File: src/rtl/mpsoc_pkg.sv
// rtl/mpsoc_pkg.sv - shared AHB3-Lite encodings and small helpers
// Contents: HTRANS/HBURST/HSIZE/HRESP encodings, fixed HPROT value,
//           addr_aligned() check of a start address against an HSIZE.
package mpsoc_pkg;

  localparam logic [1:0] HTRANS_IDLE   = 2'b00;
  localparam logic [1:0] HTRANS_BUSY   = 2'b01;
  localparam logic [1:0] HTRANS_NONSEQ = 2'b10;
  localparam logic [1:0] HTRANS_SEQ    = 2'b11;

  localparam logic [2:0] HBURST_SINGLE = 3'b000;
  localparam logic [2:0] HBURST_INCR   = 3'b001;

  localparam logic [2:0] HSIZE_BYTE    = 3'b000;
  localparam logic [2:0] HSIZE_HWORD   = 3'b001;
  localparam logic [2:0] HSIZE_WORD    = 3'b010;
  localparam logic [2:0] HSIZE_DWORD   = 3'b011;

  localparam logic       HRESP_OKAY    = 1'b0;
  localparam logic       HRESP_ERROR   = 1'b1;

  // Data access, privileged, non-bufferable, non-cacheable.
  localparam logic [3:0] HPROT_DEFAULT = 4'b0011;

  // Largest HSIZE is 1024 bits = 128 bytes, so 7 low address bits suffice.
  function automatic logic addr_aligned(input logic [6:0] addr_lsb, input logic [2:0] size);
    logic [6:0] mask;
    mask = 7'((8'd1 << size) - 8'd1);
    return (addr_lsb & mask) == 7'd0;
  endfunction

endpackage

File: src/rtl/mpsoc_ahb3_addr_gen.sv
// rtl/mpsoc_ahb3_addr_gen.sv - next beat address and 1 KB boundary detect
// Ports: addr (current beat address), size (HSIZE) ->
//        next_addr (addr + 2**size), new_kb (next_addr starts a 1 KB page).
module mpsoc_ahb3_addr_gen #(
  parameter int HADDR_SIZE = 64
) (
  input  logic [HADDR_SIZE-1:0] addr,
  input  logic [2:0]            size,
  output logic [HADDR_SIZE-1:0] next_addr,
  output logic                  new_kb
);

  assign next_addr = addr + (HADDR_SIZE'(1) << size);
  assign new_kb    = (next_addr[9:0] == 10'd0);

endmodule

File: src/rtl/mpsoc_ahb3_master.sv
// rtl/mpsoc_ahb3_master.sv - AHB3-Lite master: SINGLE/INCR bursts of up to 16 beats
// Ports: HCLK, HRESETn (async, active-low);
//        request side: req_i, we_i, addr_i, size_i, len_i, wdata_i / wrdy_o,
//        rdata_o, rvalid_o, busy_o, done_o, err_o;
//        AHB side: HADDR, HWDATA, HWRITE, HSIZE, HBURST, HPROT, HTRANS,
//        HMASTLOCK out; HRDATA, HREADY, HRESP in.
module mpsoc_ahb3_master
  import mpsoc_pkg::*;
#(
  parameter int HADDR_SIZE = 64,
  parameter int HDATA_SIZE = 32
) (
  input  logic                  HCLK,
  input  logic                  HRESETn,
  input  logic                  req_i,
  input  logic                  we_i,
  input  logic [HADDR_SIZE-1:0] addr_i,
  input  logic [2:0]            size_i,
  input  logic [3:0]            len_i,
  input  logic [HDATA_SIZE-1:0] wdata_i,
  output logic                  wrdy_o,
  output logic [HDATA_SIZE-1:0] rdata_o,
  output logic                  rvalid_o,
  output logic                  busy_o,
  output logic                  done_o,
  output logic                  err_o,
  output logic [HADDR_SIZE-1:0] HADDR,
  output logic [HDATA_SIZE-1:0] HWDATA,
  output logic                  HWRITE,
  output logic [2:0]            HSIZE,
  output logic [2:0]            HBURST,
  output logic [3:0]            HPROT,
  output logic [1:0]            HTRANS,
  output logic                  HMASTLOCK,
  input  logic [HDATA_SIZE-1:0] HRDATA,
  input  logic                  HREADY,
  input  logic                  HRESP
);

  typedef enum logic [1:0] {ST_IDLE, ST_ADDR, ST_DATA, ST_ERR} state_t;

  localparam logic [2:0] MAX_SIZE = 3'($clog2(HDATA_SIZE / 8));

  state_t                state_q, state_d;
  logic [3:0]            beats_q;   // address phases still to issue after the current one
  logic                  dphase_q;  // in ADDR: a previous beat's data phase is outstanding
  logic [HADDR_SIZE-1:0] next_addr;
  logic                  new_kb;
  logic                  req_ok, pending, accept, data_ok, err_first;

  assign HPROT     = HPROT_DEFAULT;
  assign HMASTLOCK = 1'b0;
  assign busy_o    = (state_q != ST_IDLE);

  assign req_ok    = (size_i <= MAX_SIZE) && addr_aligned(addr_i[6:0], size_i);
  assign pending   = ((state_q == ST_ADDR) && dphase_q) || (state_q == ST_DATA);
  assign accept    = (state_q == ST_ADDR) && HREADY;
  assign data_ok   = pending && HREADY && (HRESP == HRESP_OKAY);
  // First cycle of the two-cycle error response: the beat on the address
  // bus is still unaccepted, so it can be cancelled by dropping HTRANS.
  assign err_first = pending && !HREADY && (HRESP == HRESP_ERROR);
  assign wrdy_o    = accept && HWRITE;

  mpsoc_ahb3_addr_gen #(.HADDR_SIZE(HADDR_SIZE)) u_addr_gen (
    .addr      (HADDR),
    .size      (HSIZE),
    .next_addr (next_addr),
    .new_kb    (new_kb)
  );

  always_ff @(posedge HCLK or negedge HRESETn) begin
    if (!HRESETn) state_q <= ST_IDLE;
    else          state_q <= state_d;
  end

  always_comb begin
    state_d = state_q;
    case (state_q)
      ST_IDLE: if (req_i && req_ok) state_d = ST_ADDR;
      ST_ADDR: begin
        if (err_first)                     state_d = ST_ERR;
        else if (accept && beats_q == 4'd0) state_d = ST_DATA;
      end
      ST_DATA: begin
        if (err_first)   state_d = ST_ERR;
        else if (HREADY) state_d = ST_IDLE;
      end
      ST_ERR:  if (HREADY) state_d = ST_IDLE;
      default: state_d = ST_IDLE;
    endcase
  end

  always_ff @(posedge HCLK or negedge HRESETn) begin
    if (!HRESETn) begin
      HADDR    <= '0;
      HWDATA   <= '0;
      HWRITE   <= 1'b0;
      HSIZE    <= HSIZE_BYTE;
      HBURST   <= HBURST_SINGLE;
      HTRANS   <= HTRANS_IDLE;
      beats_q  <= 4'd0;
      dphase_q <= 1'b0;
      rdata_o  <= '0;
      rvalid_o <= 1'b0;
      done_o   <= 1'b0;
      err_o    <= 1'b0;
    end else begin
      done_o   <= 1'b0;
      err_o    <= 1'b0;
      rvalid_o <= data_ok && !HWRITE;
      if (data_ok && !HWRITE) rdata_o <= HRDATA;
      case (state_q)
        ST_IDLE: begin
          if (req_i) begin
            if (req_ok) begin
              HADDR    <= addr_i;
              HWRITE   <= we_i;
              HSIZE    <= size_i;
              HBURST   <= (len_i == 4'd0) ? HBURST_SINGLE : HBURST_INCR;
              HTRANS   <= HTRANS_NONSEQ;
              beats_q  <= len_i;
              dphase_q <= 1'b0;
            end else begin
              done_o <= 1'b1;
              err_o  <= 1'b1;
            end
          end
        end
        ST_ADDR: begin
          if (err_first) begin
            HTRANS <= HTRANS_IDLE;
          end else if (HREADY) begin
            dphase_q <= 1'b1;
            if (HWRITE) HWDATA <= wdata_i;
            if (beats_q == 4'd0) begin
              HTRANS <= HTRANS_IDLE;
            end else begin
              HADDR   <= next_addr;
              HTRANS  <= new_kb ? HTRANS_NONSEQ : HTRANS_SEQ;
              beats_q <= beats_q - 4'd1;
            end
          end
        end
        ST_DATA: if (!err_first && HREADY) done_o <= 1'b1;
        ST_ERR: begin
          if (HREADY) begin
            done_o <= 1'b1;
            err_o  <= 1'b1;
          end
        end
        default: ;
      endcase
    end
  end

endmodule
File: config.mk
export PLATFORM = asap7
export DESIGN_NAME = mpsoc_ahb3_master
export DESIGN_NICKNAME = d
export VERILOG_FILES = /design/src/rtl/mpsoc_pkg.sv /design/src/rtl/mpsoc_ahb3_addr_gen.sv /design/src/rtl/mpsoc_ahb3_master.sv
export SDC_FILE = /design/constraint.sdc
export NUM_CORES = 1
export LEC_CHECK = 0
export BUFFER_PORTS_ARGS = -buffer_cell BUFx2_ASAP7_75t_R
export CAP_MARGIN = 15
export CELL_PAD_IN_SITES_DETAIL_PLACEMENT = 1
export CELL_PAD_IN_SITES_GLOBAL_PLACEMENT = 2
export CORE_ASPECT_RATIO = 0.8
export CORE_UTILIZATION = 37
export CORNER = BC
export DETAILED_ROUTE_END_ITERATION = 16
export GPL_TIMING_DRIVEN = 1
export PLACE_DENSITY_LB_ADDON = 0.1
export SYNTH_ARGS = -nofsm -noshare
export SYNTH_HDL_FRONTEND = slang
export SYNTH_SLANG_ARGS = --single-unit
File: constraint.sdc
# times in ps, capacitances in fF
create_clock -name HCLK -period 737 [get_ports HCLK]
set_input_delay 147.4 -clock HCLK [delete_from_list [all_inputs] [get_ports HCLK]]
set_output_delay 147.4 -clock HCLK [all_outputs]
set_load 10 [all_outputs]
==> impl_metrics.json, run 1 <==
{
  "vias_per_cell": 7.39,
  "synth_cell_types": 39,
  "synth-seq-cells": 145,
  "overflow": 0,
  "start_util": 0.378,
  "route.m4.wl_um": 419,
  "dpl_worst_slack_ps": 242,
  "fmax_mhz": 1820,
  "intPower_mw": 1.27,
  "p_comb_frac": 0.573,
  "hold_class": "reg2reg",
  "antennaDiodeCount": 0,
  "required_ps": 590,
  "async_flop_share": 1.00,
  "cts_root_buf": "BUFx8",
  "port-buffer-count": 280,
  "grt_pass1_vias": 10700,
  "nets": 1567,
  "critPathCaptureType": "output pin",
  "swShare": 0.503,
  "place_hpwl_um": 3020,
  "grt_pass1_wl_um": 6130,
  "avgRoutedWirePerCell_um": 2.64,
  "layout_setup_ws_ps": 186,
  "maxSlewViolCount": 0,
  "fin_skew_ps": 6.08,
  "seq_area_frac_synth": 0.407,
  "synth_comb_area_leader": "simple AND/OR/NAND/NOR gates",
  "clk_pin_slew_ps": 10,
  "fin_crit_sh": 0.747,
  "htreeDepth": 4,
  "synth-simple-area-share": 0.244,
  "cts_tree": "built",
  "setup_viol": 0,
  "drt_first_iter_violations": 291,
  "drive_above_1_share": 0.320,
  "fp-row-count": 62,
  "power_frac_clock": 0.154,
  "wl_m2_um": 1670,
  "die-area_um2": 446,
  "area_delta_synth_final_pct": 24.8,
  "gr-usage-all-layers": 0.110,
  "synthFlopType": "DFFASRHQNx1",
  "gp_congestion": 0.575,
  "core-area_um2": 357,
  "ir_drop_v": 0.00540,
  "die_y_um": 19.1,
  "drt_drc_violations_left": 0,
  "ys_warn_count": 1,
  "outcome": "finished, final reports clean",
  "synth_top_area_share": 0.407,
  "cap_violations": 0,
  "synth_xor_area_frac": 0.0143,
  "power.density_nw_per_um2": 15100,
  "cts_inserted_buffers": 17,
  "hold_buffers": 0,
  "fill_cells": 2548,
  "final_util": 0.472,
  "postCtsSetupRepairBufs": 0,
  "clock_sinks": 145,
  "drtAntennaViolNets": 0,
  "cts_resized": 0,
  "syn_avg_cell_area_um2": 0.128,
  "first_pass_iters": 4,
  "crit_fanout": 65,
  "cts_buffer_depth": 2,
  "syn_area_um2": 135,
  "final_common_cell": "BUFx2",
  "p_total_mw": 2.55,
  "crit_type": "reg2out",
  "die_w_um": 23.4,
  "route.vias.total": 11500,
  "wl_m3_um": 1850,
  "crit_arrival_ps": 403,
  "slew-limit-headroom": 0.111,
  "synthAdderAreaFrac": 0,
  "rsz0062_at_grt": "false",
  "yosys.area.top_type": "DFFASRHQNx1",
  "period_needed_ps": 551,
  "p_switching_mw": 1.28,
  "final_cell_mix": "BUFx2, INVx1, TIEHIx1",
  "sequentialPowerShare": 0.273,
  "grt_start_max_net_pins": 97,
  "wirelength_um": 4120,
  "syn_inst": 1051,
  "start_kind": "flop",
  "p_leak_nw": 82.5,
  "tightest_slew_ps": 284,
  "clock_latency_ps": 62,
  "synth_compound_area_frac": 0.236,
  "synthTopCellsByArea": "DFFASRHQNx1, AO21x1, INVx1",
  "io-pin-count": 288,
  "timing.final.hold_violations": 0,
  "tns_ps": 0
}
worst max-delay path: stages, from the launching register on:
cell         delay (ps)
DFFASRHQNx1         112
INVx1                56
OR3x1                46
NOR2x2                9
BUFx3                43
BUFx2                45
cells by family (layout without fill, tap and decap cells):
family	count (synthesis)	count (layout)
AO/OA/AOI/OAI	292	292
other	2	152
flip-flops	145	145
XOR/XNOR	12	12
AND/OR/NAND/NOR	353	353
buffers and inverters	247	485
per-stage QoR:
stage,std cells,hold slack [ps],cell area (µm²)
after CTS,1563,39.0,168
after detailed placement,1531,38.8,161
after floorplan,1201,37.2,142
after global routing,1563,40.2,168
final,1563,39.1,168
after global placement,1530,39.2,160
area by class of cell:
class / count / area, µm² / share of cell area
multi-input cells: 657 / 66.8 / 0.397
clock buffers: 21 / 5.92 / 0.0351
inverters: 167 / 7.35 / 0.0436
clock inverters: 11 / 1.91 / 0.0113
repair buffers: 286 / 21.2 / 0.126
flip-flops and latches: 145 / 55.0 / 0.326
tie cells: 152 / 6.65 / 0.0395
well taps: 124 / 3.62 / 0.0215
worst paths after layout:
path | startpoint | to | slack (ps) | cells past startpoint
worst min-delay path | HTRANS[0]$_DFFE_PN0P_ | HTRANS[0]$_DFFE_PN0P_ | 39 | 1
worst max-delay path | state_q[1]$_DFFE_PN0P_ | wrdy_o | 186 | 5
worst max register to register | state_q[0]$_DFFE_PN0P_ | HADDR[60]$_DFFE_PN0P_ | 236 | 6
worst min register to register | HTRANS[0]$_DFFE_PN0P_ | HTRANS[0]$_DFFE_PN0P_ | 39 | 1
max in group asynchronous | HRESETn | HADDR[35]$_DFFE_PN0P_ | 479 | 2
min in group asynchronous | HRESETn | HSIZE[1]$_DFFE_PN0P_ | 99 | 1
state kept, by name, summed over array words and instances, names as in the netlist:
register / count
HWDATA: 32
HTRANS: 2
HWRITE: 1
beats_q: 4
rvalid_o: 1
HSIZE: 3
state_q: 2
HBURST: 1
done_o: 1
dphase_q: 1
err_o: 1
HADDR: 64
rdata_o: 32
synth_stat cells, types with 2 or more instances:
library cell,instances
AND2x2,49
AND3x1,38
AND4x1,8
AND5x1,4
AO21x1,129
AO221x1,3
AO22x1,24
AO32x1,11
AOI211x1,2
AOI21x1,21
AOI221x1,2
AOI22x1,11
BUFx2,77
BUFx3,2
DFFASRHQNx1,145
INVx1,164
INVx2,3
NAND2x1,36
NAND3x1,2
NOR2x1,61
NOR3x1,3
OA211x2,19
OA21x2,31
OA22x2,4
OAI21x1,16
OAI22x1,15
OR2x2,16
OR3x1,64
OR4x1,46
OR5x1,25
XNOR2x2,12
power by group through the flow:
stage               Sequential, mW  Clock (mW)  Combinational [mW]
floorplan                    0.625           0                1.25
global placement             0.698           0                1.45
detailed placement           0.699           0                1.46
CTS                          0.694       0.396                1.46
global route                 0.707       0.407                1.51
finish                       0.696       0.392                1.46
layer usage:
| layer | up-vias | share of wire | global-route usage |
|---|---|---|---|
| M1 | 4219 | - | - |
| M2 | 6349 | 0.41 | 0.274 |
| M3 | 776 | 0.45 | 0.202 |
| M4 | 199 | 0.10 | 0.0365 |
| M5 | 0 | 0.044 | 0.0336 |
| M6 | 0 | 0 | 0 |
| M7 | - | 0 | 0 |
Note: power is estimated with default switching activity, not from simulation.
==> run 2: changes to the inputs <==
CORE_UTILIZATION = 34   (was 37)
clock period = 540 ps   (was 737 ps; I/O delays follow)
==> run 2 against run 1 <==
  * Final cell count grew 0.90%
  * Non-clock buffer count grew 8
  * Wire length grew 4.1%
  * Clock skew grew 1.7 ps
  * Global-route usage shrank 0.34 points
  * Largest cell class unchanged
  * Critical path depth grew 4
  * Critical endpoint is now beats_q[0]$_DFFE_PN0P_
  * Register-to-register slack lost 73 ps
  * First-iteration DRC count grew 9.6%
  * Worst setup slack lost 23 ps
  * Sequential power grew 34%
  * Sequential share of layout area is essentially flat
==> impl_metrics.json, run 2 (synthesis results as in run 1) <==
{
  "clk_pin_slew_ps": 9,
  "first_pass_iters": 6,
  "outcome": "finished, final reports clean",
  "cp_slowest_stage_delay_ps": 73,
  "drt_drc_violations_left": 0,
  "largest_registers": "HADDR: 64 flops, HWDATA: 32 flops, rdata_o: 32 flops",
  "cts_buffer_depth": 2,
  "tns_ps": 0,
  "layout_setup_ws_ps": 163,
  "setup_viol": 0,
  "fmax_mhz": 2650,
  "rsz0062_at_grt": "false",
  "min-delay-start": "HTRANS[0]$_DFFE_PN0P_",
  "crit_arrival_ps": 431,
  "p_leak_nw": 83.1,
  "core-area_um2": 390,
  "antennaDiodeCount": 0,
  "timing.final.hold_violations": 0,
  "grt_start_max_net_pins": 88,
  "cap_violations": 0,
  "crit_fanout": 41,
  "start_util": 0.346,
  "fin_skew_ps": 7.77,
  "clock_latency_ps": 63,
  "dpl_cell_area_um2": 162,
  "period_needed_ps": 377,
  "path_cells": "AND2x2, INVx1, OR4x1, BUFx3, AND2x2, AO21x2, BUFx3, OR3x1, OA211x2",
  "stdcell_area_um2": 169,
  "drtAntennaViolNets": 0,
  "holdWs_ps": 39.6,
  "die_w_um": 24.3,
  "largest_reg_flops": 64,
  "gr-usage-all-layers": 0.107,
  "die-area_um2": 481,
  "route.m4.wl_um": 412,
  "p_total_mw": 3.47,
  "place_hpwl_um": 3120,
  "path_delay_family": "simple AND/OR/NAND/NOR gates",
  "slew-limit-headroom": 0.411,
  "wl_m3_um": 1900,
  "power.density_nw_per_um2": 20600,
  "route.vias.total": 11600,
  "overflow": 0,
  "required_ps": 594,
  "postCtsSetupRepairBufs": 0,
  "cts_tree": "built",
  "cts_inserted_buffers": 17,
  "final_common_cell": "BUFx2",
  "hold_buffers": 0,
  "area_delta_synth_final_pct": 24.8,
  "tightest_slew_ps": 188,
  "hold_class": "reg2reg",
  "cp_slowest_cell": "DFFASRHQNx1",
  "r2r-start": "state_q[1]$_DFFE_PN0P_",
  "start_kind": "flop",
  "gp_congestion": 0.560,
  "drt_first_iter_violations": 319,
  "clock_sinks": 145,
  "htreeDepth": 4,
  "fp-row-count": 65,
  "avgRoutedWirePerCell_um": 2.72,
  "vias_per_cell": 7.36,
  "io-pin-count": 288,
  "startpoint": "state_q[1]$_DFFE_PN0P_",
  "grt_pass1_vias": 10800,
  "nets": 1575,
  "cts_root_buf": "BUFx8",
  "top_layer_used": "M5",
  "crit_buf_inv": 3,
  "cts_resized": 0,
  "grt_pass1_wl_um": 6310,
  "dpl_worst_slack_ps": 124,
  "crit_type": "reg2reg",
  "wirelength_um": 4290,
  "port-buffer-count": 280,
  "die_y_um": 19.8,
  "critPathCaptureType": "flop",
  "top_register": "HADDR",
  "maxSlewViolCount": 0,
  "fin_crit_sh": 0.698,
  "wl_m2_um": 1790,
  "drive_above_1_share": 0.323,
  "ir_drop_v": 0.00449,
  "final_cell_mix": "BUFx2, INVx1, TIEHIx1"
}
-- run 2: cell count changes in the layout (fill, tap and decap cells not counted), sizes merged --
| cell | change |
|---|---|
| BUF | +13 |
| CKINVDC | -4 |
| INV | -1 |
-- run 2: cell type report --
| cell class | instances | area (µm²) |
|---|---|---|
| clock inverter | 6 | 0.569 |
| clock buffer | 26 | 6.37 |
| tap | 130 | 3.79 |
| timing repair buffer | 294 | 22.0 |
| inverter | 167 | 7.35 |
| sequential | 145 | 55.0 |
| tie | 152 | 6.65 |
| fill | 2684 | 222 |
| multi-input combinational | 657 | 66.8 |
-- run 2: power breakdown --
group	internal (mW)	switching, mW	total, mW
Clock	0.335	0.193	0.528
Combinational	0.704	1.30	2.01
Sequential	0.690	0.245	0.935
Total	1.73	1.74	3.47
-- run 2: path summary, 6_finish.rpt --
kind / end / slack (ps) / cells past startpoint
max reg2reg: beats_q[0]$_DFFE_PN0P_ / 163 / 9
max: beats_q[0]$_DFFE_PN0P_ / 163 / 9
min: HTRANS[0]$_DFFE_PN0P_ / 40 / 1
min in group asynchronous: HWDATA[5]$_DFFE_PN0P_ / 54 / 1
min reg2reg: HTRANS[0]$_DFFE_PN0P_ / 40 / 1
max in group asynchronous: rdata_o[15]$_DFFE_PN0P_ / 393 / 2
-- run 2: per-stage QoR --
stage	std cells	util
2_1_floorplan	1201	-
3_3_place_gp	1544	0.413
3_5_place_dp	1545	0.414
4_1_cts	1577	0.432
5_1_grt	1577	0.432
6_report	1577	0.432
-- run 2: worst register-to-register path, delay by kind of cell, from the launching register on --
family	cells	stage delay, ps
AND/OR/NAND/NOR	4	120
buffers and inverters	3	97
AO/OA/AOI/OAI	2	83
flip-flops	1	73
-- run 2: layer usage --
metal,track usage,vias up
M2,0.262,6462
M1,-,4235
M7,0,-
M6,0,0
M3,0.197,721
M4,0.0374,192
M5,0.0312,0
